This run uses the ASAP7 PDK with modified .lib files. The gates' delay, capacitance and power values were changed, so the results differ from those of the original ASAP7. The other PDK files (.lef, .gds, wire RC) are unchanged.

--- config.mk ---
export PLATFORM = asap7
export DESIGN_NAME = simon_engine
export DESIGN_NICKNAME = d
export VERILOG_FILES = /design/src/rtl/simon_engine.sv
export SDC_FILE = /design/constraint.sdc
export NUM_CORES = 1
export LEC_CHECK = 0
export BUFFER_PORTS_ARGS = -buffer_cell BUFx2_ASAP7_75t_R
export CORE_MARGIN = 1.2
export CORE_UTILIZATION = 56
export CORNER = TC
export DETAILED_ROUTE_END_ITERATION = 12
export PLACE_DENSITY = 0.79
export REMOVE_ABC_BUFFERS = 1
export SYNTH_ARGS = -nofsm -noshare
export SYNTH_HDL_FRONTEND = slang
export SYNTH_SLANG_ARGS = --single-unit
export TC_NLDM_LIB_FILES = /design/modified/asap7sc7p5t_AO_RVT_TT_nldm_211120.lib /design/modified/asap7sc7p5t_INVBUF_RVT_TT_nldm_220122.lib /design/modified/asap7sc7p5t_OA_RVT_TT_nldm_211120.lib /design/modified/asap7sc7p5t_SIMPLE_RVT_TT_nldm_211120.lib /design/modified/asap7sc7p5t_SEQ_RVT_TT_nldm_220123.lib
export TNS_END_PERCENT = 10
--- constraint.sdc ---
# times in ps, capacitances in fF
create_clock -name clk -period 330 [get_ports clk]
set_input_delay 33 -clock clk [delete_from_list [all_inputs] [get_ports clk]]
set_output_delay 33 -clock clk [all_outputs]
set_load 5 [all_outputs]
--- src/rtl/simon_engine.sv ---
// Simon memory game: LFSR-generated colour sequence, timed lamp playback,
// and checking of the player's presses with an optional per-press timeout.
module simon_engine #(
    parameter int N_COLOURS      = 4,
    parameter int MAX_LEN        = 16,
    parameter int SHOW_CYCLES    = 4,
    parameter int GAP_CYCLES     = 2,
    parameter int TIMEOUT_CYCLES = 1000,
    localparam int CW = $clog2(N_COLOURS),
    localparam int RW = $clog2(MAX_LEN + 1)
) (
    input  logic                 clk,
    input  logic                 rst,
    input  logic                 start,
    input  logic [7:0]           seed,
    input  logic [N_COLOURS-1:0] btn,
    output logic [N_COLOURS-1:0] led,
    output logic [2:0]           state,
    output logic [RW-1:0]        round,
    output logic                 win,
    output logic                 lose
);

    localparam int AW = (MAX_LEN > 1) ? $clog2(MAX_LEN) : 1;
    localparam int PW = $clog2(GAP_CYCLES + SHOW_CYCLES);
    localparam int TW = (TIMEOUT_CYCLES > 0) ? $clog2(TIMEOUT_CYCLES + 1) : 1;

    typedef enum logic [2:0] {
        S_IDLE = 3'd0,
        S_GEN  = 3'd1,
        S_SHOW = 3'd2,
        S_WAIT = 3'd3,
        S_WIN  = 3'd4,
        S_LOSE = 3'd5
    } state_t;

    state_t              cur_q, nxt;
    logic [7:0]          lfsr_q, lfsr_d;
    logic [RW-1:0]       gen_q, gen_d;
    logic [PW-1:0]       phase_q, phase_d;
    logic [RW-1:0]       sidx_q, sidx_d;
    logic [RW-1:0]       idx_q, idx_d;
    logic [TW-1:0]       tmo_q, tmo_d;
    logic [RW-1:0]       round_q, round_d;
    logic [N_COLOURS-1:0] btn_prev_q;
    logic [N_COLOURS-1:0] led_q, led_d;
    logic                win_q, win_d, lose_q, lose_d;
    logic                mem_we;
    logic                press;
    logic [N_COLOURS-1:0] exp_oh;

    // Sequence memory is deliberately not reset; GEN rewrites every used entry.
    logic [CW-1:0] mem [0:(1<<AW)-1];

    function automatic logic [N_COLOURS-1:0] onehot(input logic [CW-1:0] c);
        onehot    = '0;
        onehot[c] = 1'b1;
    endfunction

    assign press  = (btn_prev_q == '0) && (btn != '0);
    assign exp_oh = onehot(mem[idx_q[AW-1:0]]);

    always_ff @(posedge clk or posedge rst) begin
        if (rst) begin
            cur_q      <= S_IDLE;
            lfsr_q     <= 8'h01;
            gen_q      <= '0;
            phase_q    <= '0;
            sidx_q     <= '0;
            idx_q      <= '0;
            tmo_q      <= '0;
            round_q    <= '0;
            btn_prev_q <= '0;
        end else begin
            cur_q      <= nxt;
            lfsr_q     <= lfsr_d;
            gen_q      <= gen_d;
            phase_q    <= phase_d;
            sidx_q     <= sidx_d;
            idx_q      <= idx_d;
            tmo_q      <= tmo_d;
            round_q    <= round_d;
            btn_prev_q <= btn;
        end
    end

    always_ff @(posedge clk) begin
        if (mem_we) mem[gen_q[AW-1:0]] <= lfsr_q[CW-1:0];
    end

    always_comb begin
        nxt     = cur_q;
        lfsr_d  = lfsr_q;
        gen_d   = gen_q;
        phase_d = phase_q;
        sidx_d  = sidx_q;
        idx_d   = idx_q;
        tmo_d   = tmo_q;
        round_d = round_q;
        mem_we  = 1'b0;
        case (cur_q)
            S_IDLE, S_WIN, S_LOSE: begin
                if (start) begin
                    nxt    = S_GEN;
                    lfsr_d = (seed == 8'h00) ? 8'h01 : seed;
                    gen_d  = '0;
                end
            end
            S_GEN: begin
                mem_we = 1'b1;
                lfsr_d = {lfsr_q[6:0], lfsr_q[7] ^ lfsr_q[5] ^ lfsr_q[4] ^ lfsr_q[3]};
                if (gen_q == RW'(MAX_LEN - 1)) begin
                    nxt     = S_SHOW;
                    round_d = RW'(1);
                    phase_d = '0;
                    sidx_d  = '0;
                end else begin
                    gen_d = gen_q + RW'(1);
                end
            end
            S_SHOW: begin
                if (phase_q == PW'(GAP_CYCLES + SHOW_CYCLES - 1)) begin
                    phase_d = '0;
                    if (sidx_q == round_q - RW'(1)) begin
                        nxt   = S_WAIT;
                        idx_d = '0;
                        tmo_d = '0;
                    end else begin
                        sidx_d = sidx_q + RW'(1);
                    end
                end else begin
                    phase_d = phase_q + PW'(1);
                end
            end
            S_WAIT: begin
                // A press in the expiry cycle wins over the timeout.
                if (press) begin
                    if (btn == exp_oh) begin
                        idx_d = idx_q + RW'(1);
                        tmo_d = '0;
                        if (idx_q + RW'(1) == round_q) begin
                            if (round_q < RW'(MAX_LEN)) begin
                                nxt     = S_SHOW;
                                round_d = round_q + RW'(1);
                                phase_d = '0;
                                sidx_d  = '0;
                            end else begin
                                nxt = S_WIN;
                            end
                        end
                    end else begin
                        nxt = S_LOSE;
                    end
                end else if (TIMEOUT_CYCLES > 0) begin
                    if (tmo_q == TW'(TIMEOUT_CYCLES)) nxt = S_LOSE;
                    else                              tmo_d = tmo_q + TW'(1);
                end
            end
            default: nxt = S_IDLE;
        endcase
    end

    // Outputs are computed from next-cycle values so the registers line up with state.
    always_comb begin
        led_d  = '0;
        win_d  = (nxt == S_WIN);
        lose_d = (nxt == S_LOSE);
        if (nxt == S_SHOW && phase_d >= PW'(GAP_CYCLES))
            led_d = onehot(mem[sidx_d[AW-1:0]]);
    end

    always_ff @(posedge clk or posedge rst) begin
        if (rst) begin
            led_q  <= '0;
            win_q  <= 1'b0;
            lose_q <= 1'b0;
        end else begin
            led_q  <= led_d;
            win_q  <= win_d;
            lose_q <= lose_d;
        end
    end

    assign led   = led_q;
    assign state = cur_q;
    assign round = round_q;
    assign win   = win_q;
    assign lose  = lose_q;

endmodule

--- asap7_excerpts/config.mk ---
# Some lines of asap7/config.mk
# A value set with ?= is a default, which the design's own settings replace.
export DONT_USE_CELLS          = *x1p*_ASAP7* *xp*_ASAP7*
export DONT_USE_CELLS          += SDF* ICG*
export IO_PLACER_H             ?= M4
export IO_PLACER_V             ?= M5
export PLACE_DENSITY ?= 0.60
export MIN_ROUTING_LAYER       ?= M2
export MIN_CLK_ROUTING_LAYER   ?= M4
export MAX_ROUTING_LAYER       ?= M7
--- asap7_excerpts/tech.lef ---
# Some lines of asap7/lef/asap7_tech_1x_201209.lef
LAYER M2
  TYPE ROUTING ;
  DIRECTION HORIZONTAL ;
  WIDTH 0.018 ;
  PITCH 0.045 0.036 ;
END M2
LAYER M3
  TYPE ROUTING ;
  DIRECTION VERTICAL ;
  PITCH 0.036 ;
  WIDTH 0.018 ;
END M3
LAYER M4
  TYPE ROUTING ;
  DIRECTION HORIZONTAL ;
  PITCH 0.048 ;
  WIDTH 0.024 ;
END M4
LAYER M5
  TYPE ROUTING ;
  DIRECTION VERTICAL ;
  PITCH 0.048 ;
  WIDTH 0.024 ;
END M5
LAYER M6
  TYPE ROUTING ;
  DIRECTION HORIZONTAL ;
  PITCH 0.064 ;
  WIDTH 0.032 ;
END M6
LAYER M7
  TYPE ROUTING ;
  DIRECTION VERTICAL ;
  PITCH 0.064 ;
  WIDTH 0.032 ;
  TYPE ROUTING ;
  DIRECTION VERTICAL ;
END M7
# Some lines of asap7/lef/asap7sc7p5t_28_R_1x_220121a.lef
SITE asap7sc7p5t
  CLASS CORE ;
  SIZE 0.054 BY 0.270 ;
END asap7sc7p5t
--- asap7_excerpts/setRC.tcl ---
# Some lines of asap7/setRC.tcl
# Resistance in kohm and capacitance in fF, per um of wire. Final timing uses extracted values instead.
set_layer_rc -layer M2 -resistance 4.62311E-02 -capacitance 1.84542E-01
set_layer_rc -layer M3 -resistance 3.63251E-02 -capacitance 1.53955E-01
set_layer_rc -layer M4 -resistance 2.03083E-02 -capacitance 1.89434E-01
set_layer_rc -layer M5 -resistance 1.93005E-02 -capacitance 1.71593E-01
set_layer_rc -layer M6 -resistance 1.18619E-02 -capacitance 1.76146E-01
set_layer_rc -layer M7 -resistance 1.25311E-02 -capacitance 1.47030E-01
set_wire_rc -signal -resistance 3.23151E-02 -capacitance 1.73323E-01
set_wire_rc -clock -resistance 5.13971E-02 -capacitance 1.44549E-01
--- asap7_excerpts/modified/cells.lib ---
/* Modified .lib (not the original ASAP7 values) */
/* An excerpt, not the whole library; the values are the modified ones that the flow read. Cells:
   for some kinds of gate, the type with the most instances after synthesis. It also covers part of
   the worst setup path after layout. Some of that path's arcs have their delay table, with only the
   index points near the path's slews and loads. Of an arc's conditions, only those that set its
   delay on the path are kept. The other tables are samples, cut to their first index points. All
   files have the units and conditions of the first. Everything else is left out. */
/* /design/modified/asap7sc7p5t_AO_RVT_TT_nldm_211120.lib (modified) */
library (asap7sc7p5t_AO_RVT_TT_nldm_211120) {
  delay_model : table_lookup;
  capacitive_load_unit (1,ff);
  leakage_power_unit : "1pW";
  time_unit : "1ps";
  voltage_unit : "1V";
  input_threshold_pct_fall : 50;
  input_threshold_pct_rise : 50;
  nom_voltage : 0.7;
  output_threshold_pct_fall : 50;
  output_threshold_pct_rise : 50;
  slew_lower_threshold_pct_fall : 10;
  slew_lower_threshold_pct_rise : 10;
  slew_upper_threshold_pct_fall : 90;
  slew_upper_threshold_pct_rise : 90;
  lu_table_template (delay_template_7x7_x1) {
    variable_1 : input_net_transition;
    variable_2 : total_output_net_capacitance;
  }
  cell (AO21x1_ASAP7_75t_R) {
    area : 0.08748;
    leakage_power () {
      value : 116.48;
    }
    pin (Y) {
      direction : output;
      function : "(A1 * A2) + (B)";
      max_capacitance : 46.08;
    }
    pin (A1) {
      direction : input;
      capacitance : 0.505983;
      rise_capacitance : 0.505983;
      fall_capacitance : 0.498206;
    }
    pin (A2) {
      direction : input;
      capacitance : 0.518718;
      rise_capacitance : 0.518718;
      fall_capacitance : 0.518345;
    }
    pin (B) {
      direction : input;
      capacitance : 0.519371;
      rise_capacitance : 0.513704;
      fall_capacitance : 0.519371;
    }
  }
  cell (AOI211x1_ASAP7_75t_R) {
    area : 0.17496;
    pin (Y) {
      direction : output;
      function : "(!A1 * !B * !C) + (!A2 * !B * !C)";
      max_capacitance : 46.08;
      timing () {
        related_pin : "C";
        timing_sense : negative_unate;
        timing_type : combinational;
        when : "(!A1 * A2 * !B)";
        cell_rise (delay_template_7x7_x1) {
          index_1 ("10, 20, 40");
          index_2 ("1.44, 2.88, 5.76");
          values ( \
            "12.9825, 19.1684, 31.3785", \
            "15.1238, 21.2132, 33.4712", \
            "19.1175, 25.8267, 38.0462" \
          );
        }
      }
    }
    pin (A1) {
      direction : input;
      capacitance : 0.74743;
      rise_capacitance : 0.740159;
      fall_capacitance : 0.74743;
    }
    pin (A2) {
      direction : input;
      capacitance : 0.823603;
      rise_capacitance : 0.809239;
      fall_capacitance : 0.823603;
    }
    pin (B) {
      direction : input;
      capacitance : 0.801412;
      rise_capacitance : 0.788936;
      fall_capacitance : 0.801412;
    }
    pin (C) {
      direction : input;
      capacitance : 0.877413;
      rise_capacitance : 0.877413;
      fall_capacitance : 0.876794;
    }
  }
}
/* /design/modified/asap7sc7p5t_INVBUF_RVT_TT_nldm_220122.lib (modified) */
library (asap7sc7p5t_INVBUF_RVT_TT_nldm_211120) {
  lu_table_template (delay_template_7x7_x1) {
    variable_1 : input_net_transition;
    variable_2 : total_output_net_capacitance;
  }
  cell (BUFx2_ASAP7_75t_R) {
    area : 0.0729;
    leakage_power () {
      value : 105.048;
    }
    pin (Y) {
      direction : output;
      function : "A";
      max_capacitance : 92.16;
    }
    pin (A) {
      direction : input;
      capacitance : 0.45948;
      rise_capacitance : 0.45948;
      fall_capacitance : 0.459438;
    }
  }
  cell (BUFx3_ASAP7_75t_R) {
    area : 0.08748;
    pin (Y) {
      direction : output;
      function : "A";
      max_capacitance : 92.16;
      timing () {
        related_pin : "A";
        timing_sense : positive_unate;
        timing_type : combinational;
        cell_fall (delay_template_7x7_x1) {
          index_1 ("20, 40, 80");
          index_2 ("2.88, 5.76");
          values ( \
            "15.2689, 17.6229", \
            "19.2513, 21.6833", \
            "24.7638, 27.3377" \
          );
        }
      }
    }
    pin (A) {
      direction : input;
      capacitance : 0.541447;
      rise_capacitance : 0.541447;
      fall_capacitance : 0.541427;
    }
  }
  cell (INVx1_ASAP7_75t_R) {
    area : 0.04374;
    leakage_power () {
      value : 29.1605;
    }
    pin (Y) {
      direction : output;
      function : "!A";
      max_capacitance : 46.08;
      timing () {
        related_pin : "A";
        timing_sense : negative_unate;
        timing_type : combinational;
        cell_rise (delay_template_7x7_x1) {
          index_1 ("5, 10");
          index_2 ("0.72, 1.44");
          values ( \
            "4.00615, 5.70792", \
            "5.04563, 6.73722" \
          );
        }
      }
    }
    pin (A) {
      direction : input;
      capacitance : 0.725316;
      rise_capacitance : 0.725316;
      fall_capacitance : 0.724987;
    }
  }
}
/* /design/modified/asap7sc7p5t_OA_RVT_TT_nldm_211120.lib (modified) */
library (asap7sc7p5t_OA_RVT_TT_nldm_211120) {
  lu_table_template (delay_template_7x7_x1) {
    variable_1 : input_net_transition;
    variable_2 : total_output_net_capacitance;
  }
  power_lut_template (power_template_7x7_x1) {
    variable_1 : input_transition_time;
    variable_2 : total_output_net_capacitance;
  }
  cell (OA211x2_ASAP7_75t_R) {
    area : 0.11664;
    leakage_power () {
      value : 85.5608;
    }
    pin (Y) {
      direction : output;
      function : "(A1 * B * C) + (A2 * B * C)";
      max_capacitance : 92.16;
      timing () {
        related_pin : "C";
        timing_sense : positive_unate;
        timing_type : combinational;
        when : "(A1 * A2 * B)";
        cell_fall (delay_template_7x7_x1) {
          index_1 ("5, 10");
          index_2 ("1.44, 2.88");
          values ( \
            "33.3052, 36.9546", \
            "34.7831, 38.4538" \
          );
        }
      }
      internal_power () {
        related_pin : "C";
        when : "(!A1 * A2 * B)";
        rise_power (power_template_7x7_x1) {
          index_1 ("5, 10");
          index_2 ("1.44, 2.88, 5.76");
          values ( \
            "0.366727, 0.378772, 0.394163", \
            "0.362885, 0.375203, 0.391651" \
          );
        }
      }
    }
    pin (A1) {
      direction : input;
      capacitance : 0.580829;
      rise_capacitance : 0.574916;
      fall_capacitance : 0.580829;
    }
    pin (A2) {
      direction : input;
      capacitance : 0.615121;
      rise_capacitance : 0.614815;
      fall_capacitance : 0.615121;
    }
    pin (B) {
      direction : input;
      capacitance : 0.468636;
      rise_capacitance : 0.468636;
      fall_capacitance : 0.461183;
    }
    pin (C) {
      direction : input;
      capacitance : 0.4813;
      rise_capacitance : 0.4813;
      fall_capacitance : 0.471069;
    }
  }
  cell (OA33x2_ASAP7_75t_R) {
    area : 0.1458;
    pin (Y) {
      direction : output;
      function : "(A1 * B1) + (A1 * B2) + (A1 * B3) + (A2 * B1) + (A2 * B2) + (A2 * B3) + (A3 * B1) + (A3 * B2) + (A3 * B3)";
      max_capacitance : 92.16;
      timing () {
        related_pin : "A1";
        timing_sense : positive_unate;
        timing_type : combinational;
        when : "(!A2 * !A3 * B1 * B2 * B3)";
        cell_fall (delay_template_7x7_x1) {
          index_1 ("10, 20, 40");
          index_2 ("1.44, 2.88");
          values ( \
            "37.8918, 41.762", \
            "39.6701, 43.5209", \
            "43.2002, 47.0535" \
          );
        }
      }
    }
    pin (A1) {
      direction : input;
      capacitance : 0.613746;
      rise_capacitance : 0.612448;
      fall_capacitance : 0.613746;
    }
    pin (A2) {
      direction : input;
      capacitance : 0.578138;
      rise_capacitance : 0.577938;
      fall_capacitance : 0.578138;
    }
    pin (A3) {
      direction : input;
      capacitance : 0.655025;
      rise_capacitance : 0.655025;
      fall_capacitance : 0.645367;
    }
    pin (B1) {
      direction : input;
      capacitance : 0.653146;
      rise_capacitance : 0.645223;
      fall_capacitance : 0.653146;
    }
    pin (B2) {
      direction : input;
      capacitance : 0.630078;
      rise_capacitance : 0.622521;
      fall_capacitance : 0.630078;
    }
    pin (B3) {
      direction : input;
      capacitance : 0.696231;
      rise_capacitance : 0.696231;
      fall_capacitance : 0.696218;
    }
  }
}
/* /design/modified/asap7sc7p5t_SIMPLE_RVT_TT_nldm_211120.lib (modified) */
library (asap7sc7p5t_SIMPLE_RVT_TT_nldm_211120) {
  lu_table_template (delay_template_7x7_x1) {
    variable_1 : input_net_transition;
    variable_2 : total_output_net_capacitance;
  }
  power_lut_template (power_template_7x7_x1) {
    variable_1 : input_transition_time;
    variable_2 : total_output_net_capacitance;
  }
  cell (AND3x1_ASAP7_75t_R) {
    area : 0.08748;
    leakage_power () {
      value : 103.783;
    }
    pin (Y) {
      direction : output;
      function : "(A * B * C)";
      max_capacitance : 46.08;
    }
    pin (A) {
      direction : input;
      capacitance : 0.495394;
      rise_capacitance : 0.494846;
      fall_capacitance : 0.495394;
    }
    pin (B) {
      direction : input;
      capacitance : 0.464533;
      rise_capacitance : 0.464533;
      fall_capacitance : 0.454525;
    }
    pin (C) {
      direction : input;
      capacitance : 0.463924;
      rise_capacitance : 0.463924;
      fall_capacitance : 0.452993;
    }
  }
  cell (AND4x2_ASAP7_75t_R) {
    area : 0.11664;
    pin (Y) {
      direction : output;
      function : "(A * B * C * D)";
      max_capacitance : 92.16;
      timing () {
        related_pin : "D";
        timing_sense : positive_unate;
        timing_type : combinational;
        cell_rise (delay_template_7x7_x1) {
          index_1 ("10, 20, 40");
          index_2 ("5.76, 11.52");
          values ( \
            "31.4833, 39.84", \
            "32.5032, 40.8389", \
            "34.2595, 42.5924" \
          );
        }
      }
    }
    pin (A) {
      direction : input;
      capacitance : 0.499046;
      rise_capacitance : 0.498233;
      fall_capacitance : 0.499046;
    }
    pin (B) {
      direction : input;
      capacitance : 0.46297;
      rise_capacitance : 0.46297;
      fall_capacitance : 0.453786;
    }
    pin (C) {
      direction : input;
      capacitance : 0.460894;
      rise_capacitance : 0.460894;
      fall_capacitance : 0.450605;
    }
    pin (D) {
      direction : input;
      capacitance : 0.475285;
      rise_capacitance : 0.475285;
      fall_capacitance : 0.464628;
    }
  }
  cell (NAND2x1_ASAP7_75t_R) {
    area : 0.08748;
    leakage_power () {
      value : 77.5502;
    }
    pin (Y) {
      direction : output;
      function : "(!A) + (!B)";
      max_capacitance : 46.08;
      timing () {
        related_pin : "A";
        timing_sense : negative_unate;
        timing_type : combinational;
        cell_rise (delay_template_7x7_x1) {
          index_1 ("5, 10, 20, 40");
          index_2 ("0.72, 1.44, 2.88");
          values ( \
            "6.95266, 8.93867, 12.8123", \
            "8.10197, 10.1532, 14.0139", \
            "10.553, 12.5655, 16.474", \
            "14.2921, 16.9646, 21.5373" \
          );
        }
      }
      internal_power () {
        related_pin : "B";
        rise_power (power_template_7x7_x1) {
          index_1 ("5, 10, 20");
          index_2 ("0.72, 1.44");
          values ( \
            "0.374217, 0.389103", \
            "0.359495, 0.371158", \
            "0.344932, 0.353806" \
          );
        }
      }
    }
    pin (A) {
      direction : input;
      capacitance : 0.950576;
      rise_capacitance : 0.950576;
      fall_capacitance : 0.915812;
    }
    pin (B) {
      direction : input;
      capacitance : 0.950718;
      rise_capacitance : 0.949289;
      fall_capacitance : 0.950718;
    }
  }
  cell (NOR2x1_ASAP7_75t_R) {
    area : 0.08748;
    leakage_power () {
      value : 48.4171;
    }
    pin (Y) {
      direction : output;
      function : "(!A * !B)";
      max_capacitance : 46.08;
      timing () {
        related_pin : "A";
        timing_sense : negative_unate;
        timing_type : combinational;
        cell_rise (delay_template_7x7_x1) {
          index_1 ("5, 10");
          index_2 ("0.72, 1.44, 2.88");
          values ( \
            "8.9263, 11.6247, 16.9406", \
            "10.3724, 13.0921, 18.4357" \
          );
        }
      }
    }
    pin (A) {
      direction : input;
      capacitance : 1.19162;
      rise_capacitance : 1.14685;
      fall_capacitance : 1.19162;
    }
    pin (B) {
      direction : input;
      capacitance : 1.21044;
      rise_capacitance : 1.21044;
      fall_capacitance : 1.2075;
    }
  }
  cell (OR3x1_ASAP7_75t_R) {
    area : 0.08748;
    leakage_power () {
      value : 61.2476;
    }
    pin (Y) {
      direction : output;
      function : "(A) + (B) + (C)";
      max_capacitance : 46.08;
      timing () {
        related_pin : "A";
        timing_sense : positive_unate;
        timing_type : combinational;
        cell_rise (delay_template_7x7_x1) {
          index_1 ("5, 10");
          index_2 ("0.72, 1.44");
          values ( \
            "8.51501, 10.4736", \
            "9.58746, 11.5423" \
          );
        }
      }
    }
    pin (A) {
      direction : input;
      capacitance : 0.656575;
      rise_capacitance : 0.656575;
      fall_capacitance : 0.654247;
    }
    pin (B) {
      direction : input;
      capacitance : 0.613899;
      rise_capacitance : 0.601335;
      fall_capacitance : 0.613899;
    }
    pin (C) {
      direction : input;
      capacitance : 0.614216;
      rise_capacitance : 0.60048;
      fall_capacitance : 0.614216;
    }
  }
  cell (TIEHIx1_ASAP7_75t_R) {
    area : 0.04374;
    leakage_power () {
      value : 0.464721;
    }
    pin (H) {
      direction : output;
      function : "1";
    }
  }
  cell (XNOR2x2_ASAP7_75t_R) {
    area : 0.16038;
    leakage_power () {
      value : 175.037;
    }
    pin (Y) {
      direction : output;
      function : "(A * B) + (!A * !B)";
      max_capacitance : 92.16;
      timing () {
        related_pin : "A";
        timing_sense : positive_unate;
        timing_type : combinational;
        when : "B";
        cell_rise (delay_template_7x7_x1) {
          index_1 ("5, 10");
          index_2 ("1.44, 2.88, 5.76");
          values ( \
            "18.5456, 21.6754, 27.0504", \
            "19.5234, 22.6529, 28.0289" \
          );
        }
      }
    }
    pin (A) {
      direction : input;
      capacitance : 0.865663;
      rise_capacitance : 0.86187;
      fall_capacitance : 0.865663;
    }
    pin (B) {
      direction : input;
      capacitance : 0.83691;
      rise_capacitance : 0.83691;
      fall_capacitance : 0.743835;
    }
  }
}
/* /design/modified/asap7sc7p5t_SEQ_RVT_TT_nldm_220123.lib (modified) */
library (asap7sc7p5t_SEQ_RVT_TT_nldm_220123) {
  lu_table_template (delay_template_7x7) {
    variable_1 : input_net_transition;
    variable_2 : total_output_net_capacitance;
  }
  power_lut_template (passive_power_template_7x1) {
    variable_1 : input_transition_time;
  }
  cell (DFFASRHQNx1_ASAP7_75t_R) {
    area : 0.37908;
    leakage_power () {
      value : 167.362;
    }
    pin (QN) {
      direction : output;
      function : "IQN";
      max_capacitance : 46.08;
      timing () {
        related_pin : "CLK";
        timing_sense : non_unate;
        timing_type : rising_edge;
        cell_fall (delay_template_7x7) {
          index_1 ("10, 20, 40");
          index_2 ("1.44, 2.88, 5.76");
          values ( \
            "31.1261, 35.8516, 42.8347", \
            "32.8728, 37.5992, 44.5836", \
            "35.8186, 40.5464, 47.5329" \
          );
        }
      }
    }
    pin (CLK) {
      direction : input;
      capacitance : 0.45827;
      rise_capacitance : 0.45827;
      fall_capacitance : 0.456485;
      internal_power () {
        when : "(!D * !RESETN * !SETN * !QN)";
        rise_power (passive_power_template_7x1) {
          index_1 ("5, 10, 20");
          values ( \
            "0.400521, 0.396162, 0.388842" \
          );
        }
      }
    }
    pin (D) {
      direction : input;
      capacitance : 0.556062;
      rise_capacitance : 0.556062;
      fall_capacitance : 0.553167;
    }
    pin (RESETN) {
      direction : input;
      capacitance : 0.732392;
      rise_capacitance : 0.732392;
      fall_capacitance : 0.729951;
    }
    pin (SETN) {
      direction : input;
      capacitance : 1.06866;
      rise_capacitance : 1.06647;
      fall_capacitance : 1.06866;
    }
    ff (IQN,IQNN) {
      clear : "!SETN";
      clocked_on : "CLK";
      next_state : "!D";
      preset : "!RESETN";
    }
  }
}
# results with the modified .lib
# Cells and area after synthesis, for the excerpt's cell types
# synth_cell_usage
lib_cell	n	total_area_um2
NAND2x1	69	6.036
INVx1	64	2.799
DFFASRHQNx1	54	20.470
BUFx2	41	2.989
OA211x2	40	4.666
AO21x1	36	3.149
AND3x1	35	3.062
OR3x1	34	2.974
NOR2x1	18	1.575
AOI211x1	12	2.100
BUFx3	6	0.525
XNOR2x2	5	0.802
OA33x2	2	0.292
AND4x2	1	0.117
TIEHIx1	1	0.044
types not in the excerpt (27)	217	30.735
all cells	635	82.333

# Slew, load and delay along the final worst setup path
# Extracted parasitics: loads include the wires, and delays are computed at the effective capacitance, not at the whole load.
# layout_path_start
kind	flip-flop to flip-flop
launch_clock_arrival_ps	39.8
# layout_path_arcs
lib_cell	arc	edges	input_wire_delay_ps	input_slew_ps	output_load_fF	arc_delay_ps	out_arrival_ps
DFFASRHQNx1	CLK to QN	rise to fall	0.0	18.1	3.03	37.5	77.3
BUFx3	A to Y	fall to fall	0.3	20.7	5.55	17.3	94.9
AND2x2	A to Y	fall to fall	0.7	11.6	1.28	14.0	109.7
OA211x2	C to Y	fall to fall	0.1	6.4	1.47	33.8	143.5
AOI211x1	C to Y	fall to rise	0.2	14.0	2.28	17.3	161.1
BUFx3	A to Y	rise to rise	0.3	28.3	1.77	14.5	175.8
AOI221x1	B2 to Y	rise to fall	0.2	6.5	1.02	11.0	187.0
AOI211x1	B to Y	fall to rise	0.1	19.9	1.93	17.3	204.5
AND4x2	D to Y	rise to rise	0.3	25.4	7.58	34.8	239.5
BUFx3	A to Y	rise to rise	2.0	30.3	5.05	17.9	259.4
OA211x2	A1 to Y	rise to rise	0.3	12.7	1.22	24.8	284.4
AOI211x1	B to Y	rise to fall	0.2	13.7	1.02	8.8	293.5
OA33x2	A1 to Y	fall to fall	0.1	18.4	1.59	39.7	333.4
NAND2x1	A to Y	fall to rise	0.2	15.7	1.31	11.1	344.7
AND3x2	B to Y	rise to rise	0.1	12.8	0.62	17.5	362.2
# layout_capture
arrival_ps	362.3
required_time_ps	360.9
setup_slack_ps	-1.3

# results with the modified .lib
==> metrics.log <==
INFO  metric outcome = complete, but fails checks
INFO  metric failed_checks = setup timing
INFO  metric leading_cell_type_in_the_layout_fill_and_taps_excluded = NAND2x1
INFO  metric num_rows = 44
INFO  metric hold_violations = 0
INFO  metric number_of_ports_placed_on_the_die_boundary = 29
INFO  metric cts-buffers-inserted = 9
INFO  metric sum_of_routed_wire_length_over_all_layers = 1.731 mm
INFO  metric clockRootBuffer = BUFx4
INFO  metric routed-wl-m4 = 145 um
INFO  metric finalWeightedCongestion = 0.6120
INFO  metric worst_ir_drop_vdd = 6.558 mV
INFO  metric syn-mean-instance-area = 0.1297 sq um
INFO  metric wire_per_inst = 2.103 um
INFO  metric postSynthRegisterBits = 86
INFO  metric start_util = 0.5755
INFO  metric routed-wl-m3 = 932 um
INFO  metric synth_area = 82.33 sq um
INFO  metric cap_violations = 0
INFO  metric area_of_the_core = 143.1 sq um
INFO  metric clkSlewWorstSetupHoldPaths = 19 ps
INFO  metric vias = 6304
INFO  metric die-width = 14.53 um
INFO  metric power_density_over_the_cells = 26400 nW/um^2
INFO  metric tritoncts_clock_tree = done
INFO  metric drt_first_pass_iters = 4
INFO  metric synth-async-reset-ratio = 0.6279
INFO  metric clock_tree.buffer_depth = 2
INFO  metric drc_errors = 0
INFO  metric area_growth = 11.30%
INFO  metric holdCritPathClass = in -> reg
INFO  metric fmax = 3018 MHz
INFO  metric setup_viol_count_final = 3
INFO  metric fin_ws = -1.304 ps
INFO  metric dieArea = 211.0 sq um
INFO  metric grt_start_max_net_pins = 55
INFO  metric clkLatencyLatePin = 40 ps
INFO  metric r2r.worst_path.cells = 14
INFO  metric period_minus_slack = 331.3 ps
INFO  metric report.final.slew_viol_count = 0
INFO  metric layout.cells.most_common_list = NAND2x1, INVx1, DFFASRHQNx1, TIEHIx1, BUFx3
INFO  metric gr-usage-all-layers = 0.09652
INFO  metric setup_repair_after_global_routing_missed_its_margin = true
INFO  metric crit_path_end = led[0]
INFO  metric nNetsFinal = 745
INFO  metric layout_worst_path_cycle_share = 1.004
INFO  metric hpwlAfterDp = 1.288 mm
INFO  metric worst_pin_slew = 107.2 ps
INFO  metric final_layout_size_suffix_gt1_frac = 0.3197
INFO  metric top_fanout_value_on_the_critical_path = 8
INFO  metric worstPathRequired = 361 ps
INFO  metric sequential_to_total_area_share_from_yosys_stat = 0.3620
INFO  metric wl_m2 = 616 um
INFO  metric critPathCaptureType = flip-flop
INFO  metric crit_arrival = 362 ps
INFO  metric syn-instance-count = 635
INFO  metric r2r-end = led[0]
INFO  metric port-buffer-count = 28
INFO  metric regToRegSetupSlack = -1 ps
INFO  metric grt_pass1_vias = 5581
INFO  metric synth.lib_cells_used.distinct = 42
INFO  metric layoutNonFillerInstCount = 823
INFO  metric fill_cells = 740
INFO  metric final_antenna_net_count = 0
INFO  metric top_ff_cell_synth = DFFASRHQNx1
INFO  metric n_antenna_cell = 0
INFO  metric tritoncts_num_sinks = 86
INFO  metric grt_first_pass_wirelength = 2.663 mm
INFO  metric die_height = 14.53 um
INFO  metric crit-reg2reg-launch = idx_q[1]
INFO  metric final_global_route_overflow_total = 0
INFO  metric critical_path_class = reg -> reg
INFO  metric cp-startpoint = idx_q[1]
INFO  metric place_worst_setup_slack = -2.542 ps
INFO  metric worst_setup_path_start_kind = flip-flop
INFO  metric slew_headroom = 0.6650
INFO  metric vias_per_cell = 7.660
INFO  metric htreeDepth = 3
INFO  metric drt_iter0_drc = 226
INFO  metric post-place-cells = 781
INFO  metric leakagePower = 51.76 nW
INFO  metric yosys_warnings = 1
INFO  metric clock-skew-final = 3.465 ps
INFO  metric power.total = 2.419 mW
worst max-delay path, cell delays in order, from the launching register on:
cell	delay, ps
DFFASRHQNx1	38
BUFx3	17
AND2x2	14
OA211x2	34
AOI211x1	17
BUFx3	15
AOI221x1	11
AOI211x1	17
AND4x2	35
BUFx3	18
OA211x2	25
AOI211x1	9
OA33x2	40
NAND2x1	11
AND3x2	17
cell usage after synthesis (15+ instances only):
| cell type | number | area (sq um) |
|---|---|---|
| AND2x2 | 22 | 1.925 |
| AND3x1 | 35 | 3.062 |
| AO21x1 | 36 | 3.149 |
| AOI21x1 | 32 | 3.732 |
| BUFx2 | 41 | 2.989 |
| DFFASRHQNx1 | 54 | 20.47 |
| DFFHQNx1 | 32 | 9.331 |
| INVx1 | 64 | 2.799 |
| NAND2x1 | 69 | 6.036 |
| NOR2x1 | 18 | 1.575 |
| OA211x2 | 40 | 4.666 |
| OA21x2 | 33 | 3.368 |
| OAI21x1 | 15 | 1.750 |
| OR3x1 | 34 | 2.974 |
registers in the layout (all words and copies together), names as in the netlist, 4 cells and up:
signal,count
tmo_q,10
round,5
led,4
btn_prev_q,4
gen_q,5
lfsr_q,8
idx_q,5
mem,32
sidx_q,5
final cells by class:
| type | count | area [sq um] | area share |
|---|---|---|---|
| multi-input combinational | 427 | 44.92 | 0.4902 |
| sequential | 86 | 29.80 | 0.3252 |
| timing repair buffer | 86 | 7.465 | 0.08146 |
| inverter | 66 | 2.931 | 0.03198 |
| tap | 88 | 2.566 | 0.02800 |
| tie | 54 | 2.362 | 0.02578 |
| clock buffer | 10 | 1.064 | 0.01161 |
| clock inverter | 6 | 0.5249 | 0.005728 |
how the worst min path moves through the flow:
stage / startpoint / endpoint / slack [ps] / cells past startpoint
2_1_floorplan: btn[0] / btn_prev_q[0] / 28 / 0
3_3_place_gp: lfsr_q[2] / lfsr_q[2] / 30 / 1
3_5_place_dp: lfsr_q[6] / lfsr_q[6] / 30 / 1
4_1_cts: btn[2] / btn_prev_q[2] / 5 / 2
5_1_grt: btn[3] / btn_prev_q[3] / 3 / 2
6_report: btn[2] / btn_prev_q[2] / 6 / 2
timing repair:
item | 4_1_cts | 5_1_grt
endpoints found under the hold margin | 4 | 0
gates cloned | 0 | 4
pin swaps | 0 | 16
setup endpoints to repair | 4 | 4
setup buffers | 0 | 18
hold buffers | 4 | 0
resized for setup | 1 | 9
cells by family (layout without fill, tap and decap cells):
group                  after synthesis  in the layout  share of synthesized area
flip-flops                          86             86                     0.3620
AND/OR/NAND/NOR                    218            218                     0.2407
XOR/XNOR                            12             12                    0.02373
buffers and inverters              121            168                    0.09297
other                                1             54                  0.0005313
AO/OA/AOI/OAI                      197            197                     0.2801
layer usage:
| metal | global-route usage | vias up | share of wire |
|---|---|---|---|
| M6 | 0 | 0 | 0 |
| M1 | - | 2351 | - |
| M4 | 0.01964 | 48 | 0.084 |
| M7 | 0 | - | 0 |
| M2 | 0.2133 | 3499 | 0.36 |
| M3 | 0.2081 | 406 | 0.54 |
| M5 | 0.02558 | 0 | 0.021 |
power by group:
group / switching (mW) / internal, mW
Combinational: 0.541 / 0.839
Clock: 0.117 / 0.0808
Sequential: 0.147 / 0.693
per-stage QoR:
step	TNS (ps)	utilization	area [sq um]	hold WS, ps
4_1_cts	-3.309	0.6253	89.45	5.138
6_report	-2.641	0.6405	91.64	5.686
5_1_grt	-29.12	0.6405	91.64	3.457
3_3_place_gp	0	0.6120	87.55	30.22
2_1_floorplan	-304.3	-	79.91	27.60
3_5_place_dp	-3.865	0.6120	87.55	30.39
Power figures use the tool's default switching activity.
